==> src/rtl/collect_data_if.sv <==
// Handshake bundle between a word-stream producer and the collect_data vector packer.
// The flush signal exists only when COLLECT_FLUSH_EN is defined.
interface collect_data_if #(
   parameter int unsigned NUM_WORDS = 10,
   parameter int unsigned WORD_W    = 16
);
   logic [WORD_W-1:0]           data_in;
   logic                        in_valid;
   logic                        in_ready;
   logic [NUM_WORDS*WORD_W-1:0] vec_out;
   logic                        vec_valid;
   logic                        vec_ready;
   logic [3:0]                  word_count;
`ifdef COLLECT_FLUSH_EN
   logic                        flush;

   modport slave (
      input  data_in, in_valid, vec_ready, flush,
      output in_ready, vec_out, vec_valid, word_count
   );
   modport master (
      output data_in, in_valid, vec_ready, flush,
      input  in_ready, vec_out, vec_valid, word_count
   );
`else
   modport slave (
      input  data_in, in_valid, vec_ready,
      output in_ready, vec_out, vec_valid, word_count
   );
   modport master (
      output data_in, in_valid, vec_ready,
      input  in_ready, vec_out, vec_valid, word_count
   );
`endif
endinterface

==> src/rtl/collect_data.sv <==
// Packs NUM_WORDS incoming words into one vector (word k at bits [16k+15:16k]) and holds it
// until consumed. Defining COLLECT_FLUSH_EN adds a flush input that emits a zero-filled partial.
module collect_data #(
   parameter int unsigned NUM_WORDS = 10,
   parameter int unsigned WORD_W    = 16
) (
   input logic            clk,
   input logic            rst,
   collect_data_if.slave  bus
);

   typedef enum logic {StFill, StHold} state_e;

   state_e                      state_q, state_d;
   logic [3:0]                  count_q, count_d;
   logic [NUM_WORDS*WORD_W-1:0] vec_q, vec_d;
   logic                        accept;

   assign accept = (state_q == StFill) && bus.in_valid;

   always_ff @(posedge clk or posedge rst) begin
      if (rst) begin
         state_q <= StFill;
         count_q <= '0;
         vec_q   <= '0;
      end else begin
         state_q <= state_d;
         count_q <= count_d;
         vec_q   <= vec_d;
      end
   end

   always_comb begin
      state_d = state_q;
      count_d = count_q;
      vec_d   = vec_q;
      unique case (state_q)
         StFill: begin
            if (accept) begin
               vec_d[32'(count_q)*WORD_W +: WORD_W] = bus.data_in;
               count_d = count_q + 4'd1;
               if (count_q == 4'(NUM_WORDS - 1)) begin
                  state_d = StHold;
               end
            end
`ifdef COLLECT_FLUSH_EN
            // An accepted word on the flush edge is kept; zero-fill covers only the lanes after it.
            if (bus.flush && (count_q != 4'd0)) begin
               for (int unsigned i = 0; i < NUM_WORDS; i++) begin
                  if (i >= 32'(count_d)) begin
                     vec_d[i*WORD_W +: WORD_W] = '0;
                  end
               end
               state_d = StHold;
            end
`endif
         end
         StHold: begin
            if (bus.vec_ready) begin
               state_d = StFill;
               count_d = '0;
            end
         end
         default: begin
            state_d = StFill;
         end
      endcase
   end

   // Outputs are decoded from registered state only.
   assign bus.in_ready   = (state_q == StFill);
   assign bus.vec_valid  = (state_q == StHold);
   assign bus.word_count = count_q;
   assign bus.vec_out    = vec_q;

endmodule

==> src/flat_wrapper.sv <==
// flat-port wrapper written by rule: the top's interface ports become plain ports
module collect_data_flat 
#(
   parameter int unsigned NUM_WORDS = 10,
   parameter int unsigned WORD_W    = 16
)
  (clk, rst, bus_data_in, bus_in_valid, bus_vec_ready, bus_in_ready, bus_vec_out, bus_vec_valid, bus_word_count);
  collect_data_if #(.NUM_WORDS(NUM_WORDS), .WORD_W(WORD_W)) bus_i ();
  input logic clk;
  input logic rst;
  input wire logic [$bits(bus_i.data_in)-1:0] bus_data_in;
  input wire logic [$bits(bus_i.in_valid)-1:0] bus_in_valid;
  input wire logic [$bits(bus_i.vec_ready)-1:0] bus_vec_ready;
  output wire logic [$bits(bus_i.in_ready)-1:0] bus_in_ready;
  output wire logic [$bits(bus_i.vec_out)-1:0] bus_vec_out;
  output wire logic [$bits(bus_i.vec_valid)-1:0] bus_vec_valid;
  output wire logic [$bits(bus_i.word_count)-1:0] bus_word_count;
  assign bus_i.data_in = bus_data_in;
  assign bus_i.in_valid = bus_in_valid;
  assign bus_i.vec_ready = bus_vec_ready;
  assign bus_in_ready = bus_i.in_ready;
  assign bus_vec_out = bus_i.vec_out;
  assign bus_vec_valid = bus_i.vec_valid;
  assign bus_word_count = bus_i.word_count;
  collect_data #(.NUM_WORDS(NUM_WORDS), .WORD_W(WORD_W)) u_core (.clk(clk), .rst(rst), .bus(bus_i));
endmodule
==> config.mk <==
export PLATFORM = asap7
export DESIGN_NAME = collect_data_flat
export DESIGN_NICKNAME = d
export VERILOG_FILES = /design/src/rtl/collect_data_if.sv /design/src/rtl/collect_data.sv /design/src/flat_wrapper.sv
export SDC_FILE = /design/constraint.sdc
export NUM_CORES = 1
export LEC_CHECK = 0
export ABC_CLOCK_PERIOD_IN_PS = 585
export BUFFER_PORTS_ARGS = -buffer_cell BUFx4_ASAP7_75t_R
export CORE_MARGIN = 1
export CORE_UTILIZATION = 46
export CORNER = TC
export DETAILED_ROUTE_END_ITERATION = 10
export PLACE_DENSITY = 0.7
export SLEW_MARGIN = 0
export SYNTH_ARGS = -nofsm -noshare
export SYNTH_HDL_FRONTEND = slang
export SYNTH_SLANG_ARGS = --single-unit
==> constraint.sdc <==
# times in ps, capacitances in fF
create_clock -name clk -period 585 [get_ports clk]
set_input_delay 58.5 -clock clk [delete_from_list [all_inputs] [get_ports clk]]
set_output_delay 58.5 -clock clk [all_outputs]
set_load 10 [all_outputs]
### Word-level counts from Yosys, hierarchy flattened

Cells that the tools add are included.

* add/sub/neg operators: 2
* eq/ne operators: 3
* shifts and indexed selects: 2
* mux-type cells: 8
* bitwise gates (word level): 1
* reductions and logical operators: 3

Operators with widths (number)
* $bwmux W160: 1
* $shift A16 B34 Y160 const A: 1
* $shiftx A16 B34 Y160: 1
* $neg A8 Y34: 1
* $mux W4: 2
* $pmux W4 S2: 1
* $add A4 B1 Y4 const B: 1
* $eq A4 B4 Y1 const B: 1
* $reduce_and A2 Y1: 2
* $mux W1: 3
* $ne A2 B1 Y1 const B: 1
* $ne A2 B2 Y1 const B: 1
* $pmux W1 S2: 1
* $logic_and A1 B1 Y1: 1
* $not A1 Y1: 1

* bits in registers: 165
* input port bits: 20
* output and inout port bits: 166
* word-level logic and storage cells: 22

### Longest topological paths before layout

Gate-level depths: netlist of run 1.

* word-level depth: 4
* gate-level depth with buffers: 7
* gate-level depth less buffers: 4

### Worst setup path before layout of run 1

No wires, ideal clock.

* kind: flip-flop to flip-flop
* start point: register u_core.state_q (netlist: u_core.bus.vec_valid)
* end point: register u_core.vec_q[151] (netlist: u_core.bus.vec_out[151])
* library setup time: 18.8 ps
* arrival: 290.1 ps
* required time: 566.2 ps
* setup slack: 276.1 ps
* cell stages (with the launch flop): 8
* path buffers: 3
* period minus slack after synthesis: 308.9 ps
* path through: DFFASRHQNx1 > BUFx6f > INVx3 > OR5x1 > BUFx6f > BUFx12f > NAND2x1 > OA21x2

* word-level cells in the longest chain between the ends: 3

RTL lines
* start, declared: RTL line collect_data.sv:14 `state_e state_q, state_d;`
* start signal, assigned: RTL line collect_data.sv:23 `state_q <= StFill;`
* start signal, assigned: RTL line collect_data.sv:27 `state_q <= state_d;`
* $not A1 Y1 (no source line) *
* $logic_and A1 B1 Y1: RTL line collect_data.sv:19 `assign accept = (state_q == StFill) && bus.in_valid;`
* $reduce_and A2 Y1 (no source line) *
* end signal, assigned: RTL line collect_data.sv:29 `vec_q <= vec_d;`
* end, declared: RTL line collect_data.sv:16 `logic [NUM_WORDS*WORD_W-1:0] vec_q, vec_d;`

Mark *: on every way between the ends. The rest lies on a longest branch, timed or not.
A chain may end at the register's enable or synchronous reset.

### Worst setup path in the final report of run 1

* start point: register u_core.state_q (netlist: u_core.bus.vec_valid)
* end point: output bus_vec_valid

RTL lines
* end, declared: RTL line flat_wrapper.sv:16 `output wire logic [$bits(bus_i.vec_valid)-1:0] bus_vec_valid;`

No word-level cell between the ends.

==> results of run 1 <==
[worst paths after layout]
check / from / end / slack, ps / depth (start not counted)
worst max register to register: u_core.bus.vec_valid / u_core.bus.vec_out[90] / 281 / 5
worst min register to register: u_core.bus.vec_out[156] / u_core.bus.vec_out[156] / 70 / 2
worst max-delay path: u_core.bus.vec_valid / bus_vec_valid / 259 / 2
min in group asynchronous: rst / u_core.bus.vec_out[83] / 18 / 2
worst min-delay path: bus_data_in[11] / u_core.bus.vec_out[139] / 5 / 2
max in group asynchronous: rst / u_core.bus.vec_out[139] / 405 / 3
[metal layers]
metal / GRT usage (%) / up-vias / wire [microns]
M2: 23.1 / 4128 / 921
M7: 0 / - / 0
M6: 0 / 0 / 0
M4: 3.95 / 124 / 282
M3: 17.5 / 488 / 1110
M5: 3.41 / 0 / 119
M1: - / 2733 / -
[power groups by stage]
| stage | Clock [mW] | Combinational, mW | Sequential (mW) |
|---|---|---|---|
| after global placement | 0 | 1.47 | 0.736 |
| after detailed placement | 0 | 1.48 | 0.733 |
| after CTS | 0.289 | 1.48 | 0.727 |
| after global routing | 0.299 | 1.51 | 0.738 |
| final | 0.288 | 1.47 | 0.727 |
| after floorplan | 0 | 1.16 | 0.712 |
[sequential cells by signal, indices dropped and copies added, names as in the netlist]
name,flops
u_core.bus.vec_out,160
u_core.bus.vec_valid,1
u_core.bus.word_count,4
[cell usage in the layout, fill, tap and decap left out, drive strengths merged, types with 2 or more instances in the layout]
cell / synthesis / layout
INV: 168 / 177
NOR2: 65 / 65
AND2: 17 / 17
AO21: 65 / 65
BUF: 39 / 220
DFFASRHQN: 165 / 165
XNOR2: 2 / 2
OAI21: 4 / 4
TIEHI: 1 / 165
OR5: 4 / 4
OR3: 4 / 4
NAND2: 99 / 99
AND3: 4 / 4
OA21: 96 / 96
OR4: 3 / 3
[layout make-up]
class	instances	area [sq um]	area share [%]
clock inverter	9	0.816	0.577
multi-input combinational	366	35.9	25.4
inverter	168	7.52	5.32
tie	165	7.22	5.10
timing repair buffer	197	19.9	14.0
tap	114	3.32	2.35
sequential	165	62.5	44.2
clock buffer	23	4.27	3.02
[kinds of logic after synthesis]
kind of cell	Yosys count
buf+inv	207
simple gates	197
compound gates	166
flops	165
xor+xnor	3
other cells	1
[worst max-delay path: stages, from the launching register on]
cell and delay (ps):
DFFASRHQNx1 102, INVx3 33, BUFx4 43
[per-stage QoR]
step | total power [mW] | hold slack (ps) | std cells | area, sq um | setup WS (ps)
2_1_floorplan | 1.88 | 55.2 | 903 | 120 | 77.4
4_1_cts | 2.50 | 1.44 | 1204 | 141 | 260
3_5_place_dp | 2.21 | 70.1 | 1171 | 136 | 289
3_3_place_gp | 2.20 | 70.1 | 1171 | 136 | 290
5_1_grt | 2.55 | 0.837 | 1207 | 141 | 250
6_report | 2.49 | 5.39 | 1207 | 141 | 259
==> flow_summary.ini, run 1 <==
[floorplanning]
fp.dieArea_sq_um = 311
fp.dieH_microns = 17.6
num_io_pins = 186
dieWidth_microns = 17.6
row_count = 57
initial_utilization_pct = 46.9
placeableCoreArea_sq_um = 240

[clock_network]
clk_path_buf_depth = 2
cts.sinks = 165
hold_fix_buffer_count_after_cts = 1
insertion_delay_ps = 85
clk_transition_reported_paths_ps = 17
cts_inserted_buffers = 17
cts_root_buf = BUFx4
htreeDepth = 4
cts_repair_resize_count = 0
cts_tree = done
post_cts_setup_repair_buffer_count = 0

[cells_and_area]
syn_to_final_growth_pct = 25.6
share_of_final_layout_standard_cells_stronger_than_drive_strength_1_pct = 37.7
n_antenna_cell = 0
design.final.nets = 1100
fill_cells = 1318
final_util_pct = 58.9

[pwr]
power.share.clock_pct = 11.6
switchingPower_mw = 1.19
p_leak_nw = 96.6
power.density_cell_area_mw_per_mm2 = 17600
power.combinational.fraction_pct = 59.2
switching_share_pct = 47.8
maximum_vdd_drop_uv = 6480
internal_power_consumption_mw = 1.30
share_of_total_power_in_sequential_cells_pct = 29.2

[setup_path]
cp_data_required_time_ps = 527
crit_type = reg2out
worst-endpoint-arrival_ps = 267
endpoint_kind = output port
worstPathMaxFanout = 10
cp-start-kind = flip-flop

[sta]
finalSetupTns_ps = 0
pin_slew_with_the_least_headroom_to_its_limit_ps = 288
skew_ps = 5.78
rsz0062_at_grt = false
clock.fmax_mhz = 3070
timing.final.crit_period_ps = 326
final-max-slew-violation-count = 0
finalHoldViolations = 0
final_min_period_over_clock_period_pct = 55.7
slew_headroom_pct = 10.1
timing.final.setup_violations = 0

[grt]
grt_start_max_net_pins = 100
globalRouteOverflowTotal = 0
first_global_vias = 6702
first_pass_grt_wire_length_mm = 3.68
grtUsageTotal_pct = 9.62

[logic_synthesis]
netlist.area_leader.share_pct = 55.5
cell_area_synth_sq_um = 113
synth_seq_cells = 165
post_synth_num_cell_types = 29
synth-async-reset-ratio_pct = 100
synth_adder_area_share_pct = 0
synth_comb_area_leader = simple AND/OR/NAND/NOR gates
synth_xor_xnor_area_share_pct = 0.427
post_synth_inst_count = 739
ys_top_cells_by_count = 165 x DFFASRHQNx1, 164 x INVx1, 98 x NAND2x1
synth.yosys.seq_area_share_pct = 55.5
ys.flop_type = DFFASRHQNx1
yosys_warn_count = 1
post_synth_main_area_contributors = DFFASRHQNx1 56%, OA21x2 8.7%, NAND2x1 7.6%
synth_compound_gate_area_share_pct = 15.0
syn_area_per_cell_sq_um = 0.152
synth_top_cell_by_area = DFFASRHQNx1
synth_simple_gate_area_share_pct = 16.5
post-synth-top-count-cell = DFFASRHQNx1

[flow_run]
cap_violations = 0

[min_path]
timing.hold.worst.class = in2reg

[place]
port_buffers = 185
globalplace.congestion = 0.558
place_hpwl_mm = 1.67

[detailed_routing]
routed-via-count = 7473
detail_route.wirelength_mm = 2.43
first_iter_violations = 200
post-route-drc-count = 0
route.antenna.remaining_nets = 0
dr.pass1.iters = 4
route.detailed.wl_per_inst_microns = 2.01
vias_per_cell = 6.19

[run_status]
run_status = finished clean
Note: power is estimated with default switching activity, not from simulation.
==> run 2: changes to the inputs <==
ABC_CLOCK_PERIOD_IN_PS = 278   (was 585)
PLACE_DENSITY = 0.73   (was 0.7)
clock period = 278 ps   (was 585 ps; I/O delays follow)
==> flow_summary.ini, run 2 (synthesized netlist as in run 1, its figures left out) <==
[run_status]
run_status = finished clean

[pwr]
maximum_vdd_drop_uv = 14300
power.density_cell_area_mw_per_mm2 = 35800
p_leak_nw = 112

[sta]
timing.final.setup_violations = 0
finalHoldViolations = 0
slew_headroom_pct = 71.4
skew_ps = 5.62
clock.fmax_mhz = 3700
final-max-slew-violation-count = 0
timing.final.crit_period_ps = 270
setup_slack_ps = 7.53
final_min_period_over_clock_period_pct = 97.3
pin_slew_with_the_least_headroom_to_its_limit_ps = 91.4

[clock_network]
clk_path_buf_depth = 2
cts_tree = done
insertion_delay_ps = 85
cts_inserted_buffers = 17
htreeDepth = 4
cts_root_buf = BUFx4
clk_transition_reported_paths_ps = 19
cts.sinks = 165

[detailed_routing]
dr.pass1.iters = 4
vias_per_cell = 6.23
detail_route.wirelength_mm = 2.63
post-route-drc-count = 0
route.antenna.remaining_nets = 0
first_iter_violations = 192
route.detailed.wl_per_inst_microns = 2.06
routed-via-count = 7937

[setup_path]
cp_data_required_time_ps = 343
cp-start-kind = flip-flop
worstPathMaxFanout = 33
path_common_cell = BUFx6f
critical-path-max-stage-delay_ps = 72
worst-endpoint-arrival_ps = 335
critical_path.top_delay_family = buffers and inverters
crit_chain = BUFx3 -> BUFx6f -> INVx6 -> OR5x1 -> BUFx6f -> NAND2x1 -> OA21x2
critPathSlowestCell = DFFASRHQNx1
endpoint_kind = flip-flop
cp_num_buf_inv = 4
crit_type = reg2reg

[cells_and_area]
syn_to_final_growth_pct = 35.5
final_cell_mix = 185 x BUFx4, 165 x DFFASRHQNx1, 165 x TIEHIx1, 163 x INVx1, 96 x OA21x2
largest_register_ffs = 160
share_of_final_layout_standard_cells_stronger_than_drive_strength_1_pct = 47.5
final_common_cell = BUFx4
n_antenna_cell = 0
design_area_sq_um = 153
fill_cells = 1179
design.final.nets = 1168

[place]
placement.cell_area_sq_um = 143
port_buffers = 185
globalplace.congestion = 0.559
place_hpwl_mm = 1.84
place_ws_ps = 10.1

[floorplanning]
row_count = 57
num_io_pins = 186
placeableCoreArea_sq_um = 240
initial_utilization_pct = 46.9
fp.dieArea_sq_um = 311
dieWidth_microns = 17.6
fp.dieH_microns = 17.6

[grt]
first_global_vias = 7224
globalRouteOverflowTotal = 0
grtUsageTotal_pct = 10.3
grt_start_max_net_pins = 44
first_pass_grt_wire_length_mm = 3.96

[flow_run]
cap_violations = 0

[min_path]
timing.hold.worst.class = in2reg
-- run 2: cell types whose count changed in the layout (fill, tap and decap cells not counted), sizes merged --
cell	before	now
INV	177	179
CKINVDC	0	1
BUF	220	285
-- run 2: metrics by stage --
stage	total power, mW	hold slack (ps)	instances	utilization (%)	setup TNS, ps
6_report	5.46	9.11	1275	63.6	0
3_3_place_gp	4.81	52.4	1191	59.4	0
5_1_grt	5.60	6.22	1275	63.6	-0.612
2_1_floorplan	4.07	24.5	903	-	-2852
3_5_place_dp	4.84	52.8	1191	59.4	0
4_1_cts	5.44	0.747	1265	62.9	0
-- run 2: path summary, 6_finish.rpt --
path                                              start                 endpoint  slack, ps  cells past startpoint
worst max register to register     u_core.bus.vec_valid  u_core.bus.vec_out[154]          8                      7
worst max-delay path               u_core.bus.vec_valid  u_core.bus.vec_out[154]          8                      7
worst min-delay path                     bus_data_in[0]    u_core.bus.vec_out[0]          9                      4
worst min register to register  u_core.bus.vec_out[154]  u_core.bus.vec_out[154]         70                      2
max in group asynchronous                           rst   u_core.bus.vec_out[51]        159                      6
min in group asynchronous                           rst   u_core.bus.vec_out[68]         15                      5
-- run 2: layer usage --
| metal | global-route usage [%] | wire (microns) | vias to the layer above |
|---|---|---|---|
| M1 | - | - | 2869 |
| M2 | 25.0 | 946 | 4399 |
| M3 | 19.5 | 1250 | 556 |
| M4 | 3.60 | 326 | 113 |
| M5 | 3.07 | 107 | 0 |
| M6 | 0 | 0 | 0 |
| M7 | 0 | 0 | - |
-- run 2: cell type report --
cell class,count,area [sq um],area share [%]
tap,114,3.32,2.18
inverter,168,7.57,4.96
tie,165,7.22,4.73
sequential,165,62.5,41.0
clock inverter,12,1.39,0.907
timing repair buffer,265,26.8,17.5
clock buffer,20,3.82,2.50
multi-input combinational,366,40.0,26.2
-- run 2: worst min-delay path, cell delays in order --
cell	delay (ps)
BUFx2	15
BUFx4	25
BUFx2	20
AO21x2	23
-- run 2: power by group --
group | internal [mW] | switching (mW)
Sequential | 1.24 | 0.342
Clock | 0.306 | 0.289
Combinational | 1.29 | 1.99
Total | 2.84 | 2.62
-- run 2: what timing repair did --
| action | 4_1_cts | 5_1_grt |
|---|---|---|
| pin swaps | 0 | 3 |
| hold buffers | 40 | 1 |
| setup buffers | 2 | 8 |
| setup endpoints to repair | 2 | 55 |
| gates cloned | 0 | 1 |
| resized for setup | 0 | 13 |
| hold endpoints to repair | 78 | 1 |
==> run 3: changes to the inputs <==
GPL_TIMING_DRIVEN = 0   (was unset)
==> flow_summary.ini, run 3 (synthesized netlist as in run 1, its figures left out) <==
[setup_path]
cp_num_buf_inv = 3
endpoint_kind = flip-flop
critical-path-max-stage-delay_ps = 66
critPathSlowestCell = DFFASRHQNx1
cp_data_required_time_ps = 343
cp-start-kind = flip-flop
crit_type = reg2reg
crit_chain = BUFx6f -> NAND2x2 -> OR5x1 -> BUFx6f -> BUFx12f -> NAND2x1 -> OA21x2
worstPathMaxFanout = 10
path_common_cell = BUFx6f
worst-endpoint-arrival_ps = 333
critical_path.top_delay_family = simple AND/OR/NAND/NOR gates

[cells_and_area]
multiInputGateArea_sq_um = 39.6
fill_cells = 1242
largest_register_ffs = 160
syn_to_final_growth_pct = 38.3
design.final.nets = 1170
final_common_cell = BUFx4
share_of_final_layout_standard_cells_stronger_than_drive_strength_1_pct = 46.9
final_cells = 1277
storage_cell_area_sq_um = 62.5
final_cell_mix = 186 x BUFx4, 165 x DFFASRHQNx1, 165 x TIEHIx1, 163 x INVx1, 96 x OA21x2
n_antenna_cell = 0

[clock_network]
htreeDepth = 4
clk_path_buf_depth = 2
cts_root_buf = BUFx4
clk_transition_reported_paths_ps = 19
cts_tree = done
cts.sinks = 165
insertion_delay_ps = 84
cts_inserted_buffers = 17

[place]
port_buffers = 185
place.detailed.instances = 1204
place_hpwl_mm = 1.87
globalplace.congestion = 0.562
place_ws_ps = 16.2

[grt]
grt_start_max_net_pins = 71
grtUsageTotal_pct = 10.6
globalRouteOverflowTotal = 0
first_pass_grt_wire_length_mm = 4.04
first_global_vias = 7350

[detailed_routing]
vias_per_cell = 6.05
first_iter_violations = 143
dr.pass1.iters = 3
post-route-drc-count = 0
routed-via-count = 7722
detail_route.wirelength_mm = 2.62
route.antenna.remaining_nets = 0
route.detailed.wl_per_inst_microns = 2.05

[sta]
final-max-slew-violation-count = 0
pin_slew_with_the_least_headroom_to_its_limit_ps = 108
timing.final.crit_period_ps = 268
final_min_period_over_clock_period_pct = 96.5
slew_headroom_pct = 66.2
skew_ps = 5.01
finalHoldViolations = 0
clock.fmax_mhz = 3730
rsz0062_at_grt = false
timing.final.setup_violations = 0
setup_slack_ps = 9.85

[run_status]
run_status = finished clean

[floorplanning]
placeableCoreArea_sq_um = 240
dieWidth_microns = 17.6
num_io_pins = 186
initial_utilization_pct = 46.9
row_count = 57
fp.dieH_microns = 17.6
fp.dieArea_sq_um = 311

[pwr]
p_leak_nw = 121
power.density_cell_area_mw_per_mm2 = 35200
maximum_vdd_drop_uv = 13600

[min_path]
timing.hold.worst.class = in2reg

[flow_run]
cap_violations = 0
[run 3: cell type report]
type,instances,share of cell area [%]
Timing Repair Buffer,228,14.6
Tie cell,165,4.63
Sequential cell,165,40.1
Buffer,39,4.53
Inverter,168,4.87
Clock inverter,13,1.28
Multi-Input combinational cell,366,25.4
Clock buffer,19,2.42
Tap cell,114,2.13
[run 3: worst reg2reg max path, stage delays in order, from the launching register on]
cell and delay [ps]:
DFFASRHQNx1 66, BUFx6f 29, NAND2x2 15, OR5x1 55, BUFx6f 26, BUFx12f 22, NAND2x1 12, OA21x2 23
[run 3: layer usage]
| metal | vias up | GRT usage [%] | routed length, microns |
|---|---|---|---|
| M3 | 524 | 21.2 | 1290 |
| M6 | 0 | 0 | 0 |
| M4 | 104 | 4.13 | 294 |
| M2 | 4219 | 24.2 | 941 |
| M7 | - | 0 | 0 |
| M5 | 2 | 2.56 | 91 |
| M1 | 2873 | - | - |
[run 3: path summary, 6_finish.rpt]
| check | end | cells after the start | slack (ps) | startpoint |
|---|---|---|---|---|
| min in group asynchronous | u_core.bus.vec_out[86] | 5 | 16 | rst |
| setup reg to reg | u_core.bus.vec_out[115] | 7 | 10 | u_core.bus.vec_valid |
| setup / recovery | u_core.bus.vec_out[115] | 7 | 10 | u_core.bus.vec_valid |
| hold / removal | u_core.bus.vec_out[7] | 4 | 8 | bus_data_in[7] |
| hold reg to reg | u_core.bus.vec_out[83] | 2 | 70 | u_core.bus.vec_out[83] |
| max in group asynchronous | u_core.bus.vec_out[158] | 7 | 110 | rst |
[run 3: power by group]
group          leakage [nW]  internal [mW]  total (mW)  switching [mW]
sequential             30.0           1.24        1.56           0.320
clock                  7.36          0.311       0.616           0.305
combinational          83.9           1.31        3.31            2.00
total                   121           2.86        5.49            2.63
[run 3: what timing repair did]
item / CTS / global route
hold endpoints to repair: 91 / 0
endpoints found under the setup margin: 0 / 0
setup buffers: 0 / 0
resized for setup: 0 / 0
hold buffers: 41 / 0
[run 3: through the flow]
step	utilization (%)	hold slack, ps	area [sq um]	total power [mW]	setup TNS [ps]
3_3_place_gp	60.8	51.4	146	4.87	-8447
4_1_cts	64.9	7.89	156	5.51	0
3_5_place_dp	61.2	51.2	147	4.89	0
6_report	64.9	8.12	156	5.49	0
2_1_floorplan	-	24.5	124	4.07	-2852
5_1_grt	64.9	4.41	156	5.63	0
